### config.mk
export PLATFORM = asap7
export DESIGN_NAME = lsu_hword_master
export DESIGN_NICKNAME = d
export VERILOG_FILES = /design/src/rtl/lsu_hword_master.sv
export SDC_FILE = /design/constraint.sdc
export NUM_CORES = 1
export LEC_CHECK = 0
export BUFFER_PORTS_ARGS = -buffer_cell BUFx2_ASAP7_75t_R
export CORE_UTILIZATION = 45
export CORNER = TC
export CTS_CLUSTER_DIAMETER = 15
export DETAILED_ROUTE_END_ITERATION = 8
export GPL_ROUTABILITY_DRIVEN = 0
export GPL_TIMING_DRIVEN = 0
export HOLD_SLACK_MARGIN = 12.0
export PLACE_DENSITY = 0.73
export REMOVE_ABC_BUFFERS = 1
export SETUP_SLACK_MARGIN = 5.0
export SLEW_MARGIN = 20
export SYNTH_ARGS = -nofsm -noshare
export SYNTH_HDL_FRONTEND = slang
export SYNTH_SLANG_ARGS = --single-unit
### constraint.sdc
# times in ps, capacitances in fF
create_clock -name clk -period 289 [get_ports clk]
set_clock_uncertainty 20 [all_clocks]
set_input_delay 28.9 -clock clk [delete_from_list [all_inputs] [get_ports clk]]
set_output_delay 28.9 -clock clk [all_outputs]
set_load 3 [all_outputs]
### src/rtl/lsu_hword_master.sv
// Load/store unit that turns byte, half-word and word CPU accesses into one or
// two cycles on a 16-bit half-word RAM port, with sign/zero extension of loads.
module lsu_hword_master #(
  parameter int ADDR_WIDTH = 16
) (
  input  logic                  clk,
  input  logic                  rst,
  input  logic                  req_valid,
  output logic                  req_ready,
  input  logic [ADDR_WIDTH-1:0] req_addr,
  input  logic                  req_write,
  input  logic [1:0]            req_size,
  input  logic                  req_unsigned,
  input  logic [31:0]           req_wdata,
  output logic                  resp_valid,
  output logic [31:0]           resp_rdata,
  output logic                  resp_error,
  output logic [ADDR_WIDTH-1:0] mem_addr,
  output logic [15:0]           mem_wdata,
  output logic [1:0]            mem_wenable,
  input  logic [15:0]           mem_rdata
);

  typedef enum logic [1:0] {IDLE, LO, HI, RESP} state_t;

  state_t                state;
  state_t                state_nxt;
  logic [ADDR_WIDTH-1:0] addr_q;
  logic                  write_q;
  logic [1:0]            size_q;
  logic                  uns_q;
  logic [31:0]           wdata_q;
  logic [31:0]           result_q;
  logic                  err_q;
  logic                  accept;

  function automatic logic misaligned(input logic [1:0] size, input logic [1:0] lsb);
    case (size)
      2'b00:   return 1'b0;
      2'b01:   return lsb[0];
      2'b10:   return lsb != 2'b00;
      default: return 1'b1;
    endcase
  endfunction

  function automatic logic [31:0] extend(input logic [31:0] raw, input logic [1:0] size,
                                         input logic uns);
    case (size)
      2'b00:   return {{24{raw[7] & ~uns}}, raw[7:0]};
      2'b01:   return {{16{raw[15] & ~uns}}, raw[15:0]};
      default: return raw;
    endcase
  endfunction

  assign accept = (state == IDLE) && req_valid;

  always_ff @(posedge clk) begin
    if (rst) begin
      state    <= IDLE;
      addr_q   <= '0;
      write_q  <= 1'b0;
      size_q   <= 2'b00;
      uns_q    <= 1'b0;
      wdata_q  <= '0;
      result_q <= '0;
      err_q    <= 1'b0;
    end else begin
      state <= state_nxt;
      if (accept) begin
        addr_q   <= req_addr;
        write_q  <= req_write;
        size_q   <= req_size;
        uns_q    <= req_unsigned;
        wdata_q  <= req_wdata;
        err_q    <= misaligned(req_size, req_addr[1:0]);
        result_q <= '0;
      end
      // Low half is captured leaving LO, high half leaving HI.
      if (state == LO) result_q[15:0]  <= mem_rdata;
      if (state == HI) result_q[31:16] <= mem_rdata;
    end
  end

  always_comb begin
    state_nxt   = state;
    req_ready   = 1'b0;
    resp_valid  = 1'b0;
    mem_addr    = '0;
    mem_wdata   = '0;
    mem_wenable = 2'b00;
    case (state)
      IDLE: begin
        req_ready = 1'b1;
        if (req_valid) state_nxt = misaligned(req_size, req_addr[1:0]) ? RESP : LO;
      end
      LO: begin
        mem_addr  = addr_q;
        mem_wdata = wdata_q[15:0];
        if (write_q) mem_wenable = (size_q == 2'b00) ? 2'b01 : 2'b11;
        state_nxt = (size_q == 2'b10) ? HI : RESP;
      end
      HI: begin
        mem_addr  = addr_q + ADDR_WIDTH'(2);
        mem_wdata = wdata_q[31:16];
        if (write_q) mem_wenable = 2'b11;
        state_nxt = RESP;
      end
      RESP: begin
        resp_valid = 1'b1;
        state_nxt  = IDLE;
      end
      default: state_nxt = IDLE;
    endcase
    // A store cut short by reset must not write at the reset edge.
    if (rst) mem_wenable = 2'b00;
  end

  assign resp_error = err_q;
  assign resp_rdata = (write_q || err_q) ? 32'h0 : extend(result_q, size_q, uns_q);

endmodule

# Yosys cells after proc, flatten, opt, wreduce, memory -nomap -nowiden

Cells that the tools add are included.

Flip-flop bits (word level): 87
Bits in latches: 0
Memory bits (writable): 0
Bits in read-only memories: 0
Bits of input ports: 71
Output and inout port bits: 69
Logic and storage cells: 50
Memories: 0

Add/subtract/negate cells: 1
Multipliers: 0
Divide/modulo/power cells: 0
Magnitude comparators: 0
Equal/unequal tests: 8
Shift operators: 0
Muxes and demuxes: 21
Bitwise gates (word level): 3
Reduce and logical (&&, ||, !) cells: 8

Operators with widths:

| kind                                                | number |
|---|---|
| two-way mux 32 bit                                  | 2 |
| case mux 16 bit (2 select lines)                    | 2 |
| case mux 32 bit (2 select lines)                    | 1 |
| two-way mux 16 bit                                  | 2 |
| adder 16 x 2 -> 16 bit, second input constant       | 1 |
| two-way mux 2 bit                                   | 6 |
| equality test 2 bit, second input constant          | 4 |
| case mux 2 bit (4 select lines)                     | 1 |
| equality test 2 x 1 -> 1 bit, second input constant | 3 |
| logical NOT 2 bit                                   | 3 |
| nonzero test 2 bit                                  | 3 |
| two-way mux 1 bit                                   | 5 |
| case mux 2 bit (2 select lines)                     | 1 |
| case mux 1 bit (3 select lines)                     | 1 |
| AND 1 bit                                           | 2 |
| inequality test 2 bit, second input constant        | 1 |
| logical AND 1 bit                                   | 1 |
| logical OR 1 bit                                    | 1 |
| NOT 1 bit                                           | 1 |

# Depth between registers and ports, before layout

Gate-level depths: netlist of the first run.

Depth in word-level cells: 7
Depth in mapped cells: 7
Depth with buffers taken out: 4

# Worst setup path after synthesis of the first run

No wires, ideal clock.

Path type: reg-to-output
Start: register addr_q[2]
End: output mem_addr[13]
Arrival time: 233.1 ps
Required time: 240.1 ps
Setup slack: 7.0 ps
Stages on the path, launching flop included: 6
Path buffers: 1
Path through: DFFHQNx1 > OR3x1 > BUFx6f > OR5x1 > XOR2x2 > AND2x2

Cells in the longest elaborated chain, start to end: 2

Ends and longest elaborated chain:

| element                          | line | source |
|---|---|---|
| from (decl)                      | 28   | `logic [ADDR_WIDTH-1:0] addr_q;` |
| from (signal assigned)           | 70   | `addr_q <= req_addr;` |
| adder 16 x 2 -> 16 bit           | 103  | `mem_addr = addr_q + ADDR_WIDTH'(2);` |
| case mux 16 bit (2 select lines) | 91   | `case (state)` |
| to (decl)                        | 18   | `output logic [ADDR_WIDTH-1:0] mem_addr,` |

No other way between the ends.

# Worst setup path in the final report of the first run

Start: register addr_q[10]
End: output mem_addr[14]

Same word-level chain as after synthesis.

==> results of run 1 <==
[power groups by stage]
stage,Combinational [mW],Clock [mW],Sequential [mW]
6_report,0.513,0.249,0.445
5_1_grt,0.529,0.258,0.447
4_1_cts,0.427,0.245,0.440
3_5_place_dp,0.279,0,0.461
3_3_place_gp,0.267,0,0.463
2_1_floorplan,0.197,0,0.459
[layout by cell type, fill, tap and decap left out, drive strengths merged]
| master | synthesis | final |
|---|---|---|
| BUF | 50 | 482 |
| NAND2 | 87 | 88 |
| DFFHQN | 87 | 87 |
| OA211 | 55 | 55 |
| OR3 | 42 | 43 |
| AOI21 | 40 | 40 |
| NOR2 | 26 | 26 |
| OA21 | 23 | 23 |
| OAI22 | 18 | 18 |
| AND2 | 9 | 13 |
| AO21 | 12 | 12 |
| INV | 10 | 11 |
| AND3 | 9 | 10 |
| OAI21 | 9 | 9 |
| OR2 | 4 | 4 |
| OR4 | 4 | 4 |
| OR5 | 3 | 3 |
| XOR2 | 3 | 3 |
| XNOR2 | 2 | 2 |
| AOI22 | 1 | 1 |
| AO32 | 1 | 1 |
| OA22 | 1 | 1 |
[worst max-delay path by stage]
stage                                       start                   end  slack (ps)  cells after the start
after CTS                  addr_q[4]$_SDFFE_PP0P_          mem_addr[13]         -72                      5
final                     addr_q[10]$_SDFFE_PP0P_          mem_addr[14]         -74                      5
after global placement      state[1]$_SDFFE_PP0P_  write_q$_SDFFE_PP0P_        -331                      4
after floorplan             state[1]$_SDFFE_PP0P_  write_q$_SDFFE_PP0P_        -280                      4
after detailed placement                      rst        mem_wenable[1]        -147                      5
after global routing       addr_q[4]$_SDFFE_PP0P_          mem_addr[14]         -87                      5
[area by class of cell]
type,instances,area (µm²)
Tap cell,88,2.57
Clock buffer,14,1.87
Clock inverter,1,0.0729
Fill cell,562,29.6
Timing Repair Buffer,468,43.6
Sequential cell,87,25.5
Inverter,10,0.612
Multi-Input combinational cell,356,39.2
[sequential cells by signal, summed over array words and instances (netlist names)]
name,cells
resp_error,1
uns_q,1
write_q,1
size_q,2
wdata_q,32
state,2
addr_q,16
result_q,32
[worst max-delay path, cell delays in order (launching register included)]
cell and delay (ps):
DFFHQNx1 69, OR4x1 53, OR5x1 58, XNOR2x1 28, OAI22x1 15, BUFx3 26
[kinds of logic after synthesis]
logic type	Yosys count	share of synthesized area (%)
simple gates	184	24.8
compound gates	160	28.3
buf+inv	60	7.02
flops	87	38.6
xor+xnor	5	1.24
[cells in the mapped netlist (3+ instances only)]
library cell / instances / area, µm²
AND2x2: 8 / 0.700
AND3x1: 9 / 0.787
AO21x1: 12 / 1.05
AOI21x1: 40 / 4.67
BUFx2: 39 / 2.84
BUFx3: 5 / 0.437
BUFx6f: 6 / 0.875
DFFHQNx1: 87 / 25.4
INVx1: 9 / 0.394
NAND2x1: 87 / 7.61
NOR2x1: 26 / 2.27
OA211x2: 55 / 6.42
OA21x2: 23 / 2.35
OAI21x1: 9 / 1.05
OAI22x1: 18 / 2.62
OR2x2: 4 / 0.350
OR3x1: 42 / 3.67
OR4x1: 4 / 0.408
OR5x1: 3 / 0.350
XOR2x2: 3 / 0.481
[timing repair]
action                                  CTS  global route
hold buffers                            155            71
hold endpoints to repair                 87            52
pin swaps                                26            37
setup buffers                            59            26
cloned                                    8             6
endpoints found under the setup margin  151           129
resized for setup                       159            83
[stage by stage]
stage                     utilization (%)  instance area, µm²  setup WS, ps  cells
after floorplan                         -                61.5          -280    446
after global placement               51.9                74.2          -331    673
after detailed placement             53.8                77.0          -147    692
after CTS                            71.2                 102         -72.0    927
after global routing                 79.3                 113         -86.6   1024
final                                79.3                 113         -74.2   1024
[layer usage]
layer | vias to the layer above | wire, µm | share of wire (%) | GRT usage [%]
M1 | 2614 | - | - | -
M2 | 3665 | 712 | 32 | 24.3
M3 | 581 | 1170 | 52 | 24.9
M4 | 89 | 257 | 12 | 4.05
M5 | 0 | 98 | 4.4 | 3.48
M6 | 0 | 0 | 0 | 0
M7 | - | 0 | 0 | 0
==> flow_summary.ini, run 1 <==
[route]
dr.first_iter.drc_count = 116
vias_per_cell = 6.79
dr_total_vias = 6949
drc = 0
ant_nets = 0
drtPass1Iterations = 4
routed_wl_um = 2230
wl_per_cell_um = 2.18

[die]
boundaryPins = 140
row_count = 44
core-area_um2 = 143
die_w_um = 14.1
die_y_um = 14.1
start_util_pct = 45.9
die-area_um2 = 198

[timing]
rsz0062_at_grt = yes
fin_crit_sh_pct = 126
slew_headroom_pct = 37.3
max_freq_ghz = 2.75
whs_ps = 14.1
worst_slack_ps = -74.2
worst_pin_slew_ps = 200
hold_violations = 0
slew_violations = 0
post-route-min-period_ps = 363
tns_ps = -2574
setup_viol = 96

[global_routing]
grtUsageTotal_pct = 11.7
grt_overflow_total = 0
grt_max_degree = 58
grt_pass1_wl_um = 2960
grt_pass1_vias = 6117

[logic_synthesis]
synth_seq_cells = 87
syn_area_per_cell_um2 = 0.132
synth_seq_area_share_pct = 38.6
synth-main-ff-cell = DFFHQNx1
synth_warnings = 1
synth_cell_type_count = 27
synthArstFlopShare_pct = 0
syn_area_um2 = 65.7
synth_cells = 496

[critical_path]
r2r-end = wdata_q[25]$_SDFFE_PP0P_
cp_data_required_time_ps = 240
cp.arrival_ps = 314
timing.rr.start = state[1]$_SDFFE_PP0P_
start_kind = flop
crit_path_max_fanout = 4
critPathKind = reg2out
critPathCaptureType = output port
r2r_cells = 11
r2r_slack_ps = -26

[power_and_ir_drop]
peakVddDrop_mv = 3.23
switching_share_pct = 32.3
powerDensity_nw_per_um2 = 10600
p_clk_share_pct = 20.6
power_leakage_nw = 124
internal-power_mw = 0.817
comb_power_share_pct = 42.5
power_frac_seq_pct = 36.9
p_switching_mw = 0.390
total_power_mw = 1.21

[run_status]
status = complete, but fails checks
violations = negative setup slack

[clocking]
cts_root_buf = BUFx4
tritoncts = done
clkSlewWorstSetupHoldPaths_ps = 27
clockBufferDepth = 2
cts_made_buffers = 9
htreeDepth = 3
cts_sinks = 87
insertion_delay_ps = 66

[flow_run]
cap_violations = 0

[min_path]
holdPathStages = 4
hp-start = rst
holdPathEnd = resp_error$_SDFFE_PP0P_
hp-class = in2reg

[cells_and_area]
antenna_cells = 0
drive_above_1_share_pct = 67.7
nets = 1003
area_growth_pct = 72.8

[place]
io_buffers = 139
hpwlAfterDp_um = 1030
(Power assumes the default switching activity.)
==> inputs of run 2 (changes only) <==
- CELL_PAD_IN_SITES_DETAIL_PLACEMENT: unset -> 0
- CELL_PAD_IN_SITES_GLOBAL_PLACEMENT: unset -> 2
- CORE_UTILIZATION: 45 -> 34
- PLACE_DENSITY: 0.73 -> 0.84
- clock period: 289 -> 417 ps (I/O delays scaled with it)
==> flow_summary.ini, run 2 (same netlist as run 1, synthesis figures left out) <==
[timing]
tns_ps = 0
slew_headroom_pct = 31.6
slew_violations = 0
whs_ps = 14.1
post-route-min-period_ps = 398
worst_pin_slew_ps = 219
hold_violations = 0
max_freq_ghz = 2.51
setup_viol = 0
fin_crit_sh_pct = 95.4
rsz0062_at_grt = no

[cells_and_area]
top_regs = result_q x32, wdata_q x32, addr_q x16
nets = 835
mostFrequentLayoutCell = BUFx2
final_cell_mix = BUFx2 (285), NAND2x1 (84), DFFHQNx1 (83)
antenna_cells = 0
area_growth_pct = 37.8
stdcell_count = 871
fill_cells = 965
drive_above_1_share_pct = 55.9

[die]
start_util_pct = 34.5
die_y_um = 15.9
core-area_um2 = 190
row_count = 51
die_w_um = 15.9
die-area_um2 = 253
boundaryPins = 140

[clocking]
insertion_delay_ps = 64
cts_made_buffers = 9
htreeDepth = 3
cts_sinks = 87
tritoncts = done
clockBufferDepth = 2
clkSlewWorstSetupHoldPaths_ps = 27
cts_root_buf = BUFx4

[critical_path]
cp_data_required_time_ps = 355
start_kind = flop
critPathKind = reg2out
critPathCaptureType = output port
cp.arrival_ps = 336
crit_path_max_fanout = 9

[power_and_ir_drop]
powerDensity_nw_per_um2 = 7530
total_power_mw = 0.681
peakVddDrop_mv = 1.97
power_leakage_nw = 82.6

[global_routing]
grt_max_degree = 39
grt_overflow_total = 0
grt_pass1_vias = 5608
grtUsageTotal_pct = 7.97
grt_pass1_wl_um = 2620

[place]
io_buffers = 139
hpwlAfterDp_um = 1120
place_inst = 704

[run_status]
status = completed

[route]
dr_total_vias = 5654
dr.first_iter.drc_count = 91
drc = 0
vias_per_cell = 6.49
wl_per_cell_um = 1.88
ant_nets = 0
drtPass1Iterations = 3
routed_wl_um = 1640

[flow_run]
cap_violations = 0

[min_path]
hp-class = in2reg
==> run 2: cell count changes in the layout (fill, tap and decap cells not counted), sizes merged <==
cell and delta:
NAND2 -1, INV +3, OR3 -1, AND3 -1, BUF -163, AND2 -4
==> run 2: cell type report <==
cell class              instances  area (µm²)  area share (%)
clock inverters                 4       0.321           0.354
clock buffers                  12        1.36            1.50
repair buffers                307        23.9            26.4
inverters                      10       0.481           0.532
multi-input cells             349        36.1            39.8
well taps                     102        2.97            3.29
flip-flops and latches         87        25.4            28.1
==> run 2: power by group <==
group          total [mW]  leakage, nW  switching (mW)  internal [mW]
registers           0.310         19.8          0.0271          0.283
clock network       0.151         2.01          0.0892         0.0622
logic               0.220         60.8           0.113          0.108
==> run 2: timing repair <==
| item | 4_1_cts | 5_1_grt |
|---|---|---|
| gates cloned | 0 | 0 |
| hold buffers | 138 | 8 |
| setup buffers | 1 | 4 |
| setup endpoints to repair | 50 | 34 |
| resized for setup | 8 | 6 |
| hold endpoints to repair | 86 | 10 |
| pin swaps | 0 | 0 |
==> run 2: routing by layer <==
layer | vias up | global-route usage [%] | routed length (µm)
M5 | 0 | 2.50 | 56
M1 | 2270 | - | -
M3 | 311 | 15.3 | 761
M2 | 3007 | 17.6 | 637
M7 | - | 0 | 0
M6 | 0 | 0 | 0
M4 | 66 | 3.56 | 182
==> run 2: stage by stage <==
step	util [%]	worst slack, ps	instance area, µm²
after floorplan	-	-152	61.5
after global placement	39.2	-213	74.6
after detailed placement	40.6	13.9	77.2
after CTS	46.9	6.23	89.3
after global routing	47.5	5.09	90.5
final	47.5	19.0	90.5
==> run 2: path summary, 6_finish.rpt <==
path	cells after the start	slack (ps)	start	end
max	7	19	state[1]$_SDFFE_PP0P_	mem_wdata[1]
min	5	14	mem_rdata[7]	result_q[23]$_SDFFE_PP0P_
max reg2reg	8	52	state[1]$_SDFFE_PP0P_	wdata_q[23]$_SDFFE_PP0P_
min reg2reg	2	46	result_q[10]$_SDFFE_PP0P_	result_q[10]$_SDFFE_PP0P_
==> run 2: critical path: stages, from the launching register on <==
cell and delay (ps):
DFFHQNx2 86, INVx1 35, NAND2x2 25, BUFx6f 31
BUFx6f 25, BUFx6f 24, OAI22x1 14, BUFx2 28
==> inputs of run 3 (changes only) <==
- RECOVER_POWER: unset -> 50
==> flow_summary.ini, run 3 (same netlist as run 1, synthesis figures left out) <==
[die]
core-area_um2 = 190
boundaryPins = 140
die_y_um = 15.9
row_count = 51
die-area_um2 = 253
die_w_um = 15.9
start_util_pct = 34.5

[route]
dr_total_vias = 5684
dr.first_iter.drc_count = 90
routed_wl_um = 1640
drtPass1Iterations = 3
drc = 0
vias_per_cell = 6.53
ant_nets = 0
wl_per_cell_um = 1.89

[critical_path]
critPathKind = reg2out
crit_buf_inv = 5
r2r-end = wdata_q[23]$_SDFFE_PP0P_
r2r_cells = 8
crit_chain = INVx1, NAND2x2, BUFx6f, BUFx6f, BUFx6f, OAI22x1, BUFx2
critPathCaptureType = output port
timing.rr.start = state[1]$_SDFFE_PP0P_
cp_slowest_cell = DFFHQNx2
r2r_slack_ps = 23
cp.arrival_ps = 334
critical-path-top-delay-family = buffers and inverters
cpMostUsedCell = BUFx6f
cp_data_required_time_ps = 355
max_stage_delay_ps = 84
start_kind = flop
crit_path_max_fanout = 9

[global_routing]
grt_max_degree = 39
grtUsageTotal_pct = 7.97
grt_pass1_vias = 5608
grt_overflow_total = 0
grt_pass1_wl_um = 2620

[timing]
slew_violations = 0
worst_pin_slew_ps = 225
tns_ps = 0
max_freq_ghz = 2.53
fin_crit_sh_pct = 95.0
hold_violations = 0
worst_slack_ps = 21.0
setup_viol = 0
whs_ps = 13.9
slew_headroom_pct = 29.8
post-route-min-period_ps = 396
rsz0062_at_grt = no

[cells_and_area]
top_regs = result_q x32, wdata_q x32, addr_q x16
nets = 835
regArea_um2 = 25.4
finalCoreUtilization_pct = 47.2
fill_cells = 976
mostFrequentLayoutCell = BUFx2
drive_above_1_share_pct = 55.9
multi_input_area_um2 = 36.0
final_cell_mix = BUFx2 (292), NAND2x1 (84), DFFHQNx1 (83)
antenna_cells = 0
area_growth_pct = 37.0

[clocking]
clkSlewWorstSetupHoldPaths_ps = 28
tritoncts = done
cts_root_buf = BUFx4
clockBufferDepth = 2
htreeDepth = 3
cts_made_buffers = 9
insertion_delay_ps = 65
cts_sinks = 87

[power_and_ir_drop]
powerDensity_nw_per_um2 = 7530
peakVddDrop_mv = 1.96
power_leakage_nw = 81.4

[place]
hpwlAfterDp_um = 1120
pre_cts_slack_ps = 13.9
io_buffers = 139

[flow_run]
cap_violations = 0

[min_path]
holdPathStages = 5
hp-start = mem_rdata[7]
hp-class = in2reg
holdPathEnd = result_q[23]$_SDFFE_PP0P_

[run_status]
status = completed
-- run 3: cell count changes in the layout (fill, tap and decap cells not counted) --
cell    before  now
BUFx6f      17   10
AND2x4       1    0
AND2x2       6    7
BUFx2      285  292
-- run 3: layout make-up --
| cell class | count | share of cell area [%] |
|---|---|---|
| multi-input cells | 349 | 40.0 |
| repair buffers | 307 | 26.0 |
| flip-flops and latches | 87 | 28.3 |
| clock buffers | 12 | 1.51 |
| clock inverters | 4 | 0.357 |
| well taps | 102 | 3.31 |
| inverters | 10 | 0.535 |
-- run 3: metal layers --
metal	GRT usage, %	wire length (µm)	up-vias
M7	0	0	-
M5	2.50	55	0
M1	-	-	2270
M3	15.3	763	316
M4	3.56	182	64
M2	17.6	641	3034
M6	0	0	0
-- run 3: tightest hold or removal path, delay by kind of cell --
| family | cells | cell delay, ps |
|---|---|---|
| buffers and inverters | 3 | 51 |
| AO/OA/AOI/OAI | 1 | 10 |
| AND/OR/NAND/NOR | 1 | 12 |
-- run 3: how the worst max path moves through the flow --
stage,from,end,slack [ps],cells after the start
floorplan,state[1]$_SDFFE_PP0P_,write_q$_SDFFE_PP0P_,-152,4
global placement,state[1]$_SDFFE_PP0P_,write_q$_SDFFE_PP0P_,-213,4
detailed placement,rst,mem_wenable[1],14,5
CTS,state[1]$_SDFFE_PP0P_,mem_wdata[12],6,7
global route,state[1]$_SDFFE_PP0P_,mem_wdata[7],7,7
finish,state[1]$_SDFFE_PP0P_,mem_wdata[1],21,7
-- run 3: where the power goes --
part           internal, mW  total, mW  switching, mW  leakage (nW)
Sequential            0.283      0.310         0.0270          19.8
Clock                0.0622      0.152         0.0896          2.01
Combinational         0.104      0.216          0.112          59.6
-- run 3: timing repair --
item,in CTS,in global routing
endpoints found under the hold margin,86,10
hold buffers,138,8
setup buffers,1,4
pin swaps,0,0
setup endpoints to repair,50,34
gates resized for setup,8,6
-- run 3: stage by stage --
stage               cell area, µm²  std cells  total power, mW
detailed placement            77.2        704            0.512
global placement              74.6        687            0.508
global route                  89.9        871            0.701
CTS                           89.3        859            0.679
finish                        89.9        871            0.678
floorplan                     61.5        446            0.455
